## src/rtl/multi_pulse_detector_if.sv

```systemverilog
// Purpose : bundles the level inputs, per-channel mode selects and counter
//           clear with the pulse/level/count outputs of multi_pulse_detector.
// Latency : n/a (signal bundle only). Backpressure: none, outputs are strobes.
// Signals : L[CH], mode[2*CH], cnt_clr  - driven by the master (control side)
//           P[CH], level[CH], cnt[CH*CNT_W] - driven by the slave (detector)
interface multi_pulse_detector_if #(
  parameter int CH    = 4,
  parameter int CNT_W = 8
);
  logic [CH-1:0]       L;
  logic [2*CH-1:0]     mode;
  logic                cnt_clr;
  logic [CH-1:0]       P;
  logic [CH-1:0]       level;
  logic [CH*CNT_W-1:0] cnt;

  modport master (output L, mode, cnt_clr, input  P, level, cnt);
  modport slave  (input  L, mode, cnt_clr, output P, level, cnt);
endinterface

```

## src/rtl/multi_pulse_detector.sv

```systemverilog
// Purpose : per-channel hold-time glitch filter + edge detector producing one
//           registered single-cycle pulse per accepted edge (rise/fall/both/off).
// Latency : P and level update on edge k+HOLD-1 when L first differs at edge k.
// Backpr. : none; pulses are fire-and-forget strobes.
// Ports   : clk            rising-edge clock
//           reset          asynchronous active-high reset, clears all state
//           bus (slave)    L, mode, cnt_clr in; P, level, cnt out
// Config  : define PULSE_COUNT_EN to compile in the saturating per-channel
//           event counters; otherwise cnt reads 0 and cnt_clr is ignored.
module multi_pulse_detector #(
  parameter int CH    = 4,
  parameter int HOLD  = 1,
  parameter int CNT_W = 8
) (
  input logic                   clk,
  input logic                   reset,
  multi_pulse_detector_if.slave bus
);

  localparam int             RW     = $clog2(HOLD + 1);
  localparam logic [RW:0]    HOLD_V = HOLD[RW:0];

  logic [CH-1:0] r_f;
  logic [CH-1:0] r_p;
  logic [RW-1:0] r_run [CH];

  logic [CH-1:0] w_accept;
  logic [CH-1:0] w_pulse;
  logic [RW-1:0] w_run_nxt [CH];
  logic [RW:0]   w_run_inc [CH];

  always_comb begin
    w_accept = '0;
    w_pulse  = '0;
    for (int i = 0; i < CH; i++) begin
      w_run_nxt[i] = '0;
      // One bit wider than the run counter so the compare against HOLD
      // cannot wrap.
      w_run_inc[i] = {1'b0, r_run[i]} + (RW + 1)'(1);
      if (bus.L[i] != r_f[i]) begin
        if (w_run_inc[i] == HOLD_V) begin
          w_accept[i] = 1'b1;
        end else begin
          w_run_nxt[i] = w_run_inc[i][RW-1:0];
        end
      end
      // On accept the new filtered level equals L, so L gives the direction.
      if (w_accept[i]) begin
        unique case (bus.mode[2*i +: 2])
          2'b00:   w_pulse[i] = bus.L[i];
          2'b01:   w_pulse[i] = ~bus.L[i];
          2'b10:   w_pulse[i] = 1'b1;
          default: w_pulse[i] = 1'b0;
        endcase
      end
    end
  end

  always_ff @(posedge clk or posedge reset) begin
    if (reset) begin
      r_f <= '0;
      r_p <= '0;
      for (int i = 0; i < CH; i++) begin
        r_run[i] <= '0;
      end
    end else begin
      // An accept only happens when L differs from f, so it is a toggle.
      r_f <= r_f ^ w_accept;
      r_p <= w_pulse;
      for (int i = 0; i < CH; i++) begin
        r_run[i] <= w_run_nxt[i];
      end
    end
  end

  assign bus.P     = r_p;
  assign bus.level = r_f;

`ifdef PULSE_COUNT_EN
  logic [CNT_W-1:0] r_cnt [CH];

  always_ff @(posedge clk or posedge reset) begin
    if (reset) begin
      for (int i = 0; i < CH; i++) begin
        r_cnt[i] <= '0;
      end
    end else begin
      for (int i = 0; i < CH; i++) begin
        // Clear wins over the old count but still records a coincident event.
        if (bus.cnt_clr) begin
          r_cnt[i] <= w_pulse[i] ? CNT_W'(1) : '0;
        end else if (w_pulse[i] && (r_cnt[i] != {CNT_W{1'b1}})) begin
          r_cnt[i] <= r_cnt[i] + CNT_W'(1);
        end
      end
    end
  end

  for (genvar g = 0; g < CH; g++) begin : g_cnt_out
    assign bus.cnt[g*CNT_W +: CNT_W] = r_cnt[g];
  end
`else
  logic w_unused_cnt_clr;

  assign w_unused_cnt_clr = bus.cnt_clr;
  assign bus.cnt          = '0;
`endif

endmodule

```

## src/flat_wrapper.sv

```systemverilog
// flat-port wrapper written by rule: the top's interface ports become plain ports
module multi_pulse_detector_flat 
#(
  parameter int CH    = 4,
  parameter int HOLD  = 1,
  parameter int CNT_W = 8
)
  (clk, reset, bus_L, bus_mode, bus_cnt_clr, bus_P, bus_level, bus_cnt);
  multi_pulse_detector_if #(.CH(CH), .CNT_W(CNT_W)) bus_i ();
  input logic clk;
  input logic reset;
  input wire logic [$bits(bus_i.L)-1:0] bus_L;
  input wire logic [$bits(bus_i.mode)-1:0] bus_mode;
  input wire logic [$bits(bus_i.cnt_clr)-1:0] bus_cnt_clr;
  output wire logic [$bits(bus_i.P)-1:0] bus_P;
  output wire logic [$bits(bus_i.level)-1:0] bus_level;
  output wire logic [$bits(bus_i.cnt)-1:0] bus_cnt;
  assign bus_i.L = bus_L;
  assign bus_i.mode = bus_mode;
  assign bus_i.cnt_clr = bus_cnt_clr;
  assign bus_P = bus_i.P;
  assign bus_level = bus_i.level;
  assign bus_cnt = bus_i.cnt;
  multi_pulse_detector #(.CH(CH), .HOLD(HOLD), .CNT_W(CNT_W)) u_core (.clk(clk), .reset(reset), .bus(bus_i));
endmodule
```

## config.mk

```make
export PLATFORM = ihp-sg13g2
export DESIGN_NAME = multi_pulse_detector_flat
export DESIGN_NICKNAME = d
export VERILOG_FILES = /design/src/rtl/multi_pulse_detector_if.sv /design/src/rtl/multi_pulse_detector.sv /design/src/flat_wrapper.sv
export SDC_FILE = /design/constraint.sdc
export NUM_CORES = 1
export LEC_CHECK = 0
export BUFFER_PORTS_ARGS = -buffer_cell sg13g2_buf_2
export CAP_MARGIN = 20
export CORE_AREA = 30 30 93 96
export DETAILED_ROUTE_END_ITERATION = 8
export DIE_AREA = 0 0 123 126
export HOLD_SLACK_MARGIN = 0.05
export SLEW_MARGIN = 40
export SYNTH_ARGS = -nofsm -noshare
export SYNTH_HDL_FRONTEND = slang
export SYNTH_SLANG_ARGS = --single-unit
```

## constraint.sdc

```tcl
create_clock -name clk -period 0.8 [get_ports clk]
set_input_delay 0.04 -clock clk [delete_from_list [all_inputs] [get_ports clk]]
set_output_delay 0.04 -clock clk [all_outputs]
set_load 0.005 [all_outputs]
```

==> results list, run 1 <==
* HPWL after DPL: roughly 2500 um
* Vias in the first global route: 370
- Post-CTS setup buffer count: 0
* Sequential cell area: between 300 and 400 sq um
* Hold Worst Slack: just over 0.09 ns
* Max-fanout violation count: 0
- The worst register-to-register path has a depth of 2.
- Clock tree from TritonCTS: done
* Kind of critical path: in -> reg
- Global-route Metal2 utilization: 0.04691
* CTS clk-pin slew, worst paths: roughly 0.05 ns
- At the end of the flow the core is filled with cells to 0.2729.
* Placed cells: 78
- Die footprint: approximately 15000 sq um
- Synthesized cell area: about 800 sq um
* Antenna violations before repair: 0
- Summed over all layers, the routed wires come to roughly 2800 um.
- The number of clock buffers added by TritonCTS is 3.
* Area taken by multi-input logic gates: 181.4 sq um
- End of the worst register-to-register path: u_core.bus.P[2]
- Worst path arrival time: 0.64 ns
* Count of routing violations after the opening detailed-route iteration: 9
* Hold Crit Depth: 3
- Final #Nets: 102
- For this run the aggregate overflow at the end of global routing stands at 0.
- Sequential fraction of the synthesis area: 0.4789
- Among all stages on the critical path, the largest delay is contributed by sg13g2_dlygate4sd3_1.
- Based on the critical path, the design can be clocked at up to 1631 MHz.
* Worst hold endpoint: u_core.bus.P[0]
- Total Negative Setup Slacks: 0 ns
- DRC errors left: 0
- Effective utilization at floorplan: 0.2041
- Metal4 track demand over resource: 0
- Drt pass-1 iters: 2
- On the final layout, the worst clock skew is 0.00004977 ns.
- Setup repair after global routing left no endpoint under its margin.
* Vias per Instance: 3.718
- The design draws roughly 0.00084 W.
- In the global route stage, overall resource usage came out at 0.02352.
- The floorplan step set the die width to between 100 and 150 um.
- The count of buffers added on input and output ports is 21.
* Io pins: 55
- Setup violations remaining at the end of the flow were counted as 0.
* Number of vias after detailed routing: 316
- In this design, the largest share of critical-path delay is due to buffers and inverters.
- TritonCTS Sinks: 8
- Outcome: complete, no violations
- Sorting the synthesized cells by area gives the leading types as sg13g2_dfrbpq_1 48%, sg13g2_buf_1 28%, sg13g2_xor2_1 7.1%.
- In this run the mean area of a mapped cell was between 10 and 15 sq um.
- For this run, global-route usage on Metal3 was measured as 0.04683.
* Data required time of the worst path: 0.83 ns
- Area added between synthesis and finish: 33.70%
- Layout Cells excl Fill: 85
- The startpoint identified for the worst hold timing path is bus_mode[0].
- Tap insertion was completed with 0 tapcells.
- Entering global routing, the biggest net connects 9 pins.
* Slew Viols, Final: 0
- Synthesis handed over a netlist of 58 instances.
* Total leakage power: 186.4 nW
- Counting I/O delays and the setup requirement, the final critical path takes between 0.6 and 0.7 ns.
- Maximum VDD drop: roughly 0.31 mV
- The detail route stage leaves a number of antenna-violating nets equal to 0.
- Wire length of the first global-routing pass: 3513 um
* Skew-Pair Late Insertion Delay: approximately 0.15 ns
- Final number of hold-violating endpoints: 0
- The setup check on the worst reg-to-reg path leaves a slack of 0.32 ns.
- Period Utilization, post-route: 0.7665
* Total core area: around 4000 sq um
* Transition at the pin with the smallest max-transition slack: around 0.21 ns
- Fill cells in the final layout number 280.
- Worst-case clock buffer depth: 2
- The path class of the tightest hold or removal check is in -> reg.
- Metal2 is the most crowded layer.
- Critical path cell sequence: dlygate4sd3_1, buf_2, nand3b_1, o21ai_1
- The tree is rooted in a sg13g2_buf_2.
* Number of synthesized register bits: 8
- Of the post-synthesis cell area, the dominant cell type holds 0.4789.
- Post-synthesis cell type with the largest combined area: sg13g2_dfrbpq_1
- Clock H-tree levels: 1
- For this run, the number of Yosys warnings is 1.
* Row Count: 17
- Routed WL per cell: between 30 and 40 um
- STA classifies the critical path startpoint as an input pin.
- The worst register-to-register path begins at u_core.bus.level[2].
- STA classifies the critical path endpoint as a flop.
- Of the cells placed in the final design, the portion with a size suffix greater than 1 is 0.2824.
- In this run the worst path has a maximum fanout of 3.
- Number of maximum-capacitance violations: 0
- 0 antenna diodes ended up in the layout.
* Delay of the slowest critical-path stage: approximately 0.36 ns
- Total power divided by cell area: approximately 770 nW/um^2
- The critical path contains buffers and inverters numbering 2 combined.
- The die is between 100 and 150 um tall.
* Gp weighted congestion: between 0.5 and 0.6
- Relative slew margins: 0.9159
- Unique masters post-synth: 8
==> state kept, by name, indices dropped and copies added (netlist names) <==
signal / cells
u_core.bus.P: 4
u_core.bus.level: 4
==> routing by layer <==
metal	wire length, um	part of all wire
Metal2	1185	0.43
Metal3	1574	0.57
Metal4	0	0
Metal5	0	0
==> what timing repair did <==
| item | in CTS | in global routing |
|---|---|---|
| resized for setup | 0 | 0 |
| endpoints found under the hold margin | 4 | 0 |
| hold buffers | 4 | 0 |
==> Yosys cell counts, drive strengths merged <==
master / n
buf: 32
xor2: 4
inv: 1
nand3b: 4
dfrbpq: 8
o21ai: 4
nand2b: 4
tielo: 1
==> how the worst max path moves through the flow <==
stage,from,to,slack [ns],depth (start not counted)
6_report,bus_L[3],u_core.bus.P[3],0.19,4
5_1_grt,bus_L[3],u_core.bus.P[3],0.17,4
4_1_cts,bus_L[2],u_core.bus.P[2],0.19,4
3_5_place_dp,bus_mode[4],u_core.bus.P[2],0.30,4
3_3_place_gp,bus_mode[4],u_core.bus.P[2],0.34,4
2_1_floorplan,u_core.bus.level[0],u_core.bus.P[0],0.37,2
==> cells by family (layout without fill, tap and decap cells) <==
group	count (synthesis)	in the layout	synth area share
xor+xnor	4	4	0.07095
simple gates	8	8	0.1064
compound gates	4	4	0.04435
other cells	1	32	0.008869
buf+inv	33	29	0.2905
flops	8	8	0.4789
==> cells in the final DEF (no fill, tap or decap) <==
cell type,instances
sg13g2_dfrbpq_1,8
sg13g2_inv_1,1
sg13g2_dlygate4sd3_1,4
sg13g2_nand3b_1,4
sg13g2_buf_2,24
sg13g2_nand2b_1,4
sg13g2_tielo,32
sg13g2_xor2_1,4
sg13g2_o21ai_1,4
==> tightest hold or removal path, cell delays in order <==
cell             delay (ns)
sg13g2_buf_2           0.06
sg13g2_nand2b_1        0.07
sg13g2_o21ai_1         0.05
==> area by class of cell <==
| type | instances | area share |
|---|---|---|
| sequential | 8 | 0.3582 |
| tie | 32 | 0.2123 |
| multi-input combinational | 16 | 0.1658 |
| inverter | 1 | 0.004975 |
| clock buffer | 3 | 0.02488 |
| timing repair buffer | 25 | 0.2338 |
==> metrics by stage <==
stage | setup slack (ns) | cell area [sq um]
5_1_grt | 0.1662 | 1094
2_1_floorplan | 0.3738 | 1043
3_3_place_gp | 0.3435 | 1002
4_1_cts | 0.1932 | 1094
6_report | 0.1868 | 1094
3_5_place_dp | 0.3037 | 1002
==> where the power goes <==
part,switching (W),internal (W),total [W]
Clock,0.0000844,0.0000740,0.000159
Sequential,0.00000688,0.000560,0.000566
Combinational,0.0000608,0.0000562,0.000117
Power figures use the tool's default switching activity.
==> run 2: changes to the inputs <==
ABC_AREA = 1   (was unset)
==> run 2 against run 1 <==
Compared with the run above:
- synthesized area rose by 4.4%
- critical endpoint is now u_core.bus.P[2]
- clock power grew 3%
- critical path type unchanged
- die area unchanged
- first-iteration DRC count grew to 2.8 times the previous value
- highest routed layer is now Metal4
- hold slack worse by 0.0051 ns
- sequential power rose by 1%
- setup slack got worse by 0.039 ns
- routed wire length shrank 0.18%
==> results list, run 2 <==
* Outcome: complete, no violations
* Critical path buffer and inverter count: 2
- The worst path needs about 0.65 ns of the cycle, external delays included.
* Post-route cell area: 1130 sq um
- The signal on the critical path passes through dlygate4sd3_1, buf_2, xor2_1, nor2b_1.
- Vias in the first global route: roughly 370
* CTS clk-pin slew, worst paths: 0.05 ns
- Leading cell type in the layout, fill and taps excluded: sg13g2_tielo
- Share of the synthesized area in the top cell type: 0.4586
- By area the synthesized netlist is led by sg13g2_dfrbpq_1 46%, sg13g2_buf_1 27%, sg13g2_xnor2_1 6.8%.
- Area taken by multi-input logic gates: roughly 200 sq um
- Yosys warning total: 1
* Total power after layout: slightly below 0.0009 W
- Worst path arrival time: approximately 0.69 ns
- Prevailing post-synth register cell: sg13g2_dfrbpq_1
- Slew Viols, Final: 0
* Layout Skew: ~0.00013 ns
- In this run the worst setup path begins at bus_L[2].
* Crit-path leading delay family: buffers and inverters
- Total leakage power: between 150 and 200 nW
- In this run the post-CTS setup repair buffer count came out at 0.
- Of the synthesized area, sequential elements account for 0.4586.
* Delay of the slowest critical-path stage: about 0.35 ns
- TritonCTS Sinks: 8
* Skew-Pair Late Insertion Delay: around 0.16 ns
- Worst-case clock buffer depth: 2
- Transition at the pin with the smallest max-transition slack: roughly 0.22 ns
* Relative slew margins: 0.9123
* Final setup viols: 0
- Chip Width: 123 um
- Cell with the most instances after synthesis: sg13g2_buf_1
- For this block, the routed nets add up to 2755 um of wire.
- Area added between synthesis and finish: 32.27%
* Number of vias after detailed routing: 341
* Maximum number of pins on one net before global-route repair: 9
* Final number of hold-violating endpoints: 0
* Highest-delay cell along the critical path: sg13g2_dlygate4sd3_1
* Achievable frequency: between 1500 and 2000 MHz
* CP max FO: 3
- Tapcell count: 0
* Number of buffers created by CTS: 3
- Number of buffers added to fix hold violations after cts: 4
* Aggregate global routing overflow: 0
* Total Negative Setup Slacks: 0 ns
- Ratio of cells with drive above 1 in the final layout: 0.3146
* Total power divided by cell area: roughly 770 nW/um^2
* Layout filler cell count: 280
- Kind of critical path: in -> reg
* Max-fanout violation count: 0
- Kind of launch point of the worst setup path: input pin
- Path category of the worst min-delay check: in -> reg
* Clock H-tree levels: 1
* Launch point of the worst reg-to-reg path: u_core.bus.level[2]
- After technology mapping, the gate count stands at between 60 and 70.
- The die is roughly 130 um tall.
* Category of the worst setup path capture point: flop
- Number of diodes: 0
- TritonCTS built the clock tree.
* Sequential cell area: 391.9 sq um
- Placed cells: a little over 80
* Routed WL per cell: about 31 um
* Data required time of the worst path: 0.84 ns
- Summed over all instances, the cell type with the most area after synthesis is sg13g2_dfrbpq_1.
- Count of port buffers added during placement: 21
- In this run, distinct cell masters in the synthesized netlist total 8.
- Setup repair after global routing missed its margin: no
* Wire length of the first global-routing pass: roughly 3500 um
- Effective utilization at floorplan: 0.2131
- Synthesized cell area: between 800 and 900 sq um
- The library cells used most frequently in the layout, excluding fill and tap cells, are 32 x sg13g2_tielo, 24 x sg13g2_buf_2, 8 x sg13g2_dfrbpq_1, 5 x sg13g2_inv_1.
* Master cell of the clock root buffer: sg13g2_buf_2
- After detailed routing, the number of vias per cell comes to ~3.8.
- HPWL after DPL: about 2500 um
* DRC errors left: 0
- In this run, synthesis produced a sequential element count of 8.
- The region available for standard cell placement spans approximately 4000 sq um.
- After the flow finishes, the layout carries non-filler instances totaling 89.
* Syn Area/Cell: 13.78 sq um
* Gr usage total: 0.02365
- In this run the core area contains 17 standard-cell rows.
- The net count of the finished layout is between 100 and 150.
- The startpoint identified for the worst hold timing path is bus_mode[3].
- The die covers between 15000 and 20000 sq um.
- Maximum VDD drop: about 0.51 mV
- Gates resized during post-CTS repair numbered 0.
* Count of routing violations after the opening detailed-route iteration: 25
- Top cell types by occurrence after synthesis: 32 x sg13g2_buf_1, 8 x sg13g2_dfrbpq_1, 5 x sg13g2_inv_1
- The congestion estimate from routability-driven global placement came to roughly 0.57.
* Io pins: 55
- Of the available clock period, the critical path in the final layout requires 0.8147.
* Cell area after placement: between 1000 and 1500 sq um
- For this run, the detailed router's first-pass iteration total came to 4.
* Antenna violations before repair: 0
* Number of maximum-capacitance violations: 0
- Antenna-violating nets left: 0
[run 2: kinds of logic (layout without fill, tap and decap cells)]
logic type             Yosys count  after routing  share of synthesized area
other                            1             32                   0.008493
flip-flops                       8              8                     0.4586
AND/OR/NAND/NOR                  8              8                    0.09342
buffers and inverters           37             33                     0.3036
XOR/XNOR                         8              8                     0.1359
[run 2: through the flow]
step                      hold WS (ns)  worst slack, ns  utilization
after floorplan                0.07223           0.3226            -
after global placement          0.1544           0.3138       0.2588
after detailed placement        0.1589           0.3012       0.2588
after CTS                      0.08817           0.1579       0.2819
after global routing           0.08409           0.1377       0.2819
final                          0.08661           0.1483       0.2819
[run 2: metal layers]
layer   vias to the layer above  wire (um)  track usage
Metal1                      178          -            -
Metal2                      161       1064      0.04482
Metal3                        2       1680      0.04885
Metal4                        0         10            0
Metal5                        -          0            0
[run 2: area by class of cell]
class / instances / area share
Timing Repair Buffer: 25 / 0.2263
Clock buffer: 3 / 0.02408
Multi-Input combinational cell: 16 / 0.1734
Tie cell: 32 / 0.2055
Sequential cell: 8 / 0.3467
Inverter: 5 / 0.02408
[run 2: path summary, 6_finish.rpt]
check,slack (ns),depth (start not counted),to
worst max-delay path,0.15,4,u_core.bus.P[2]
worst min-delay path,0.09,4,u_core.bus.P[1]
worst max register to register,0.29,2,u_core.bus.P[2]
worst min register to register,0.34,2,u_core.bus.P[1]
max in group asynchronous,0.52,2,u_core.bus.level[0]
min in group asynchronous,0.26,2,u_core.bus.P[2]
[run 2: power breakdown]
part	internal, W	switching (W)
Combinational	0.0000659	0.0000661
Clock	0.0000742	0.0000893
Sequential	0.000566	0.00000667
Total	0.000706	0.000162
[run 2: tightest hold or removal path: cells and delay by family]
family,cells,cell delay [ns]
buf+inv,1,0.06
simple gates,2,0.06
xor+xnor,1,0.06
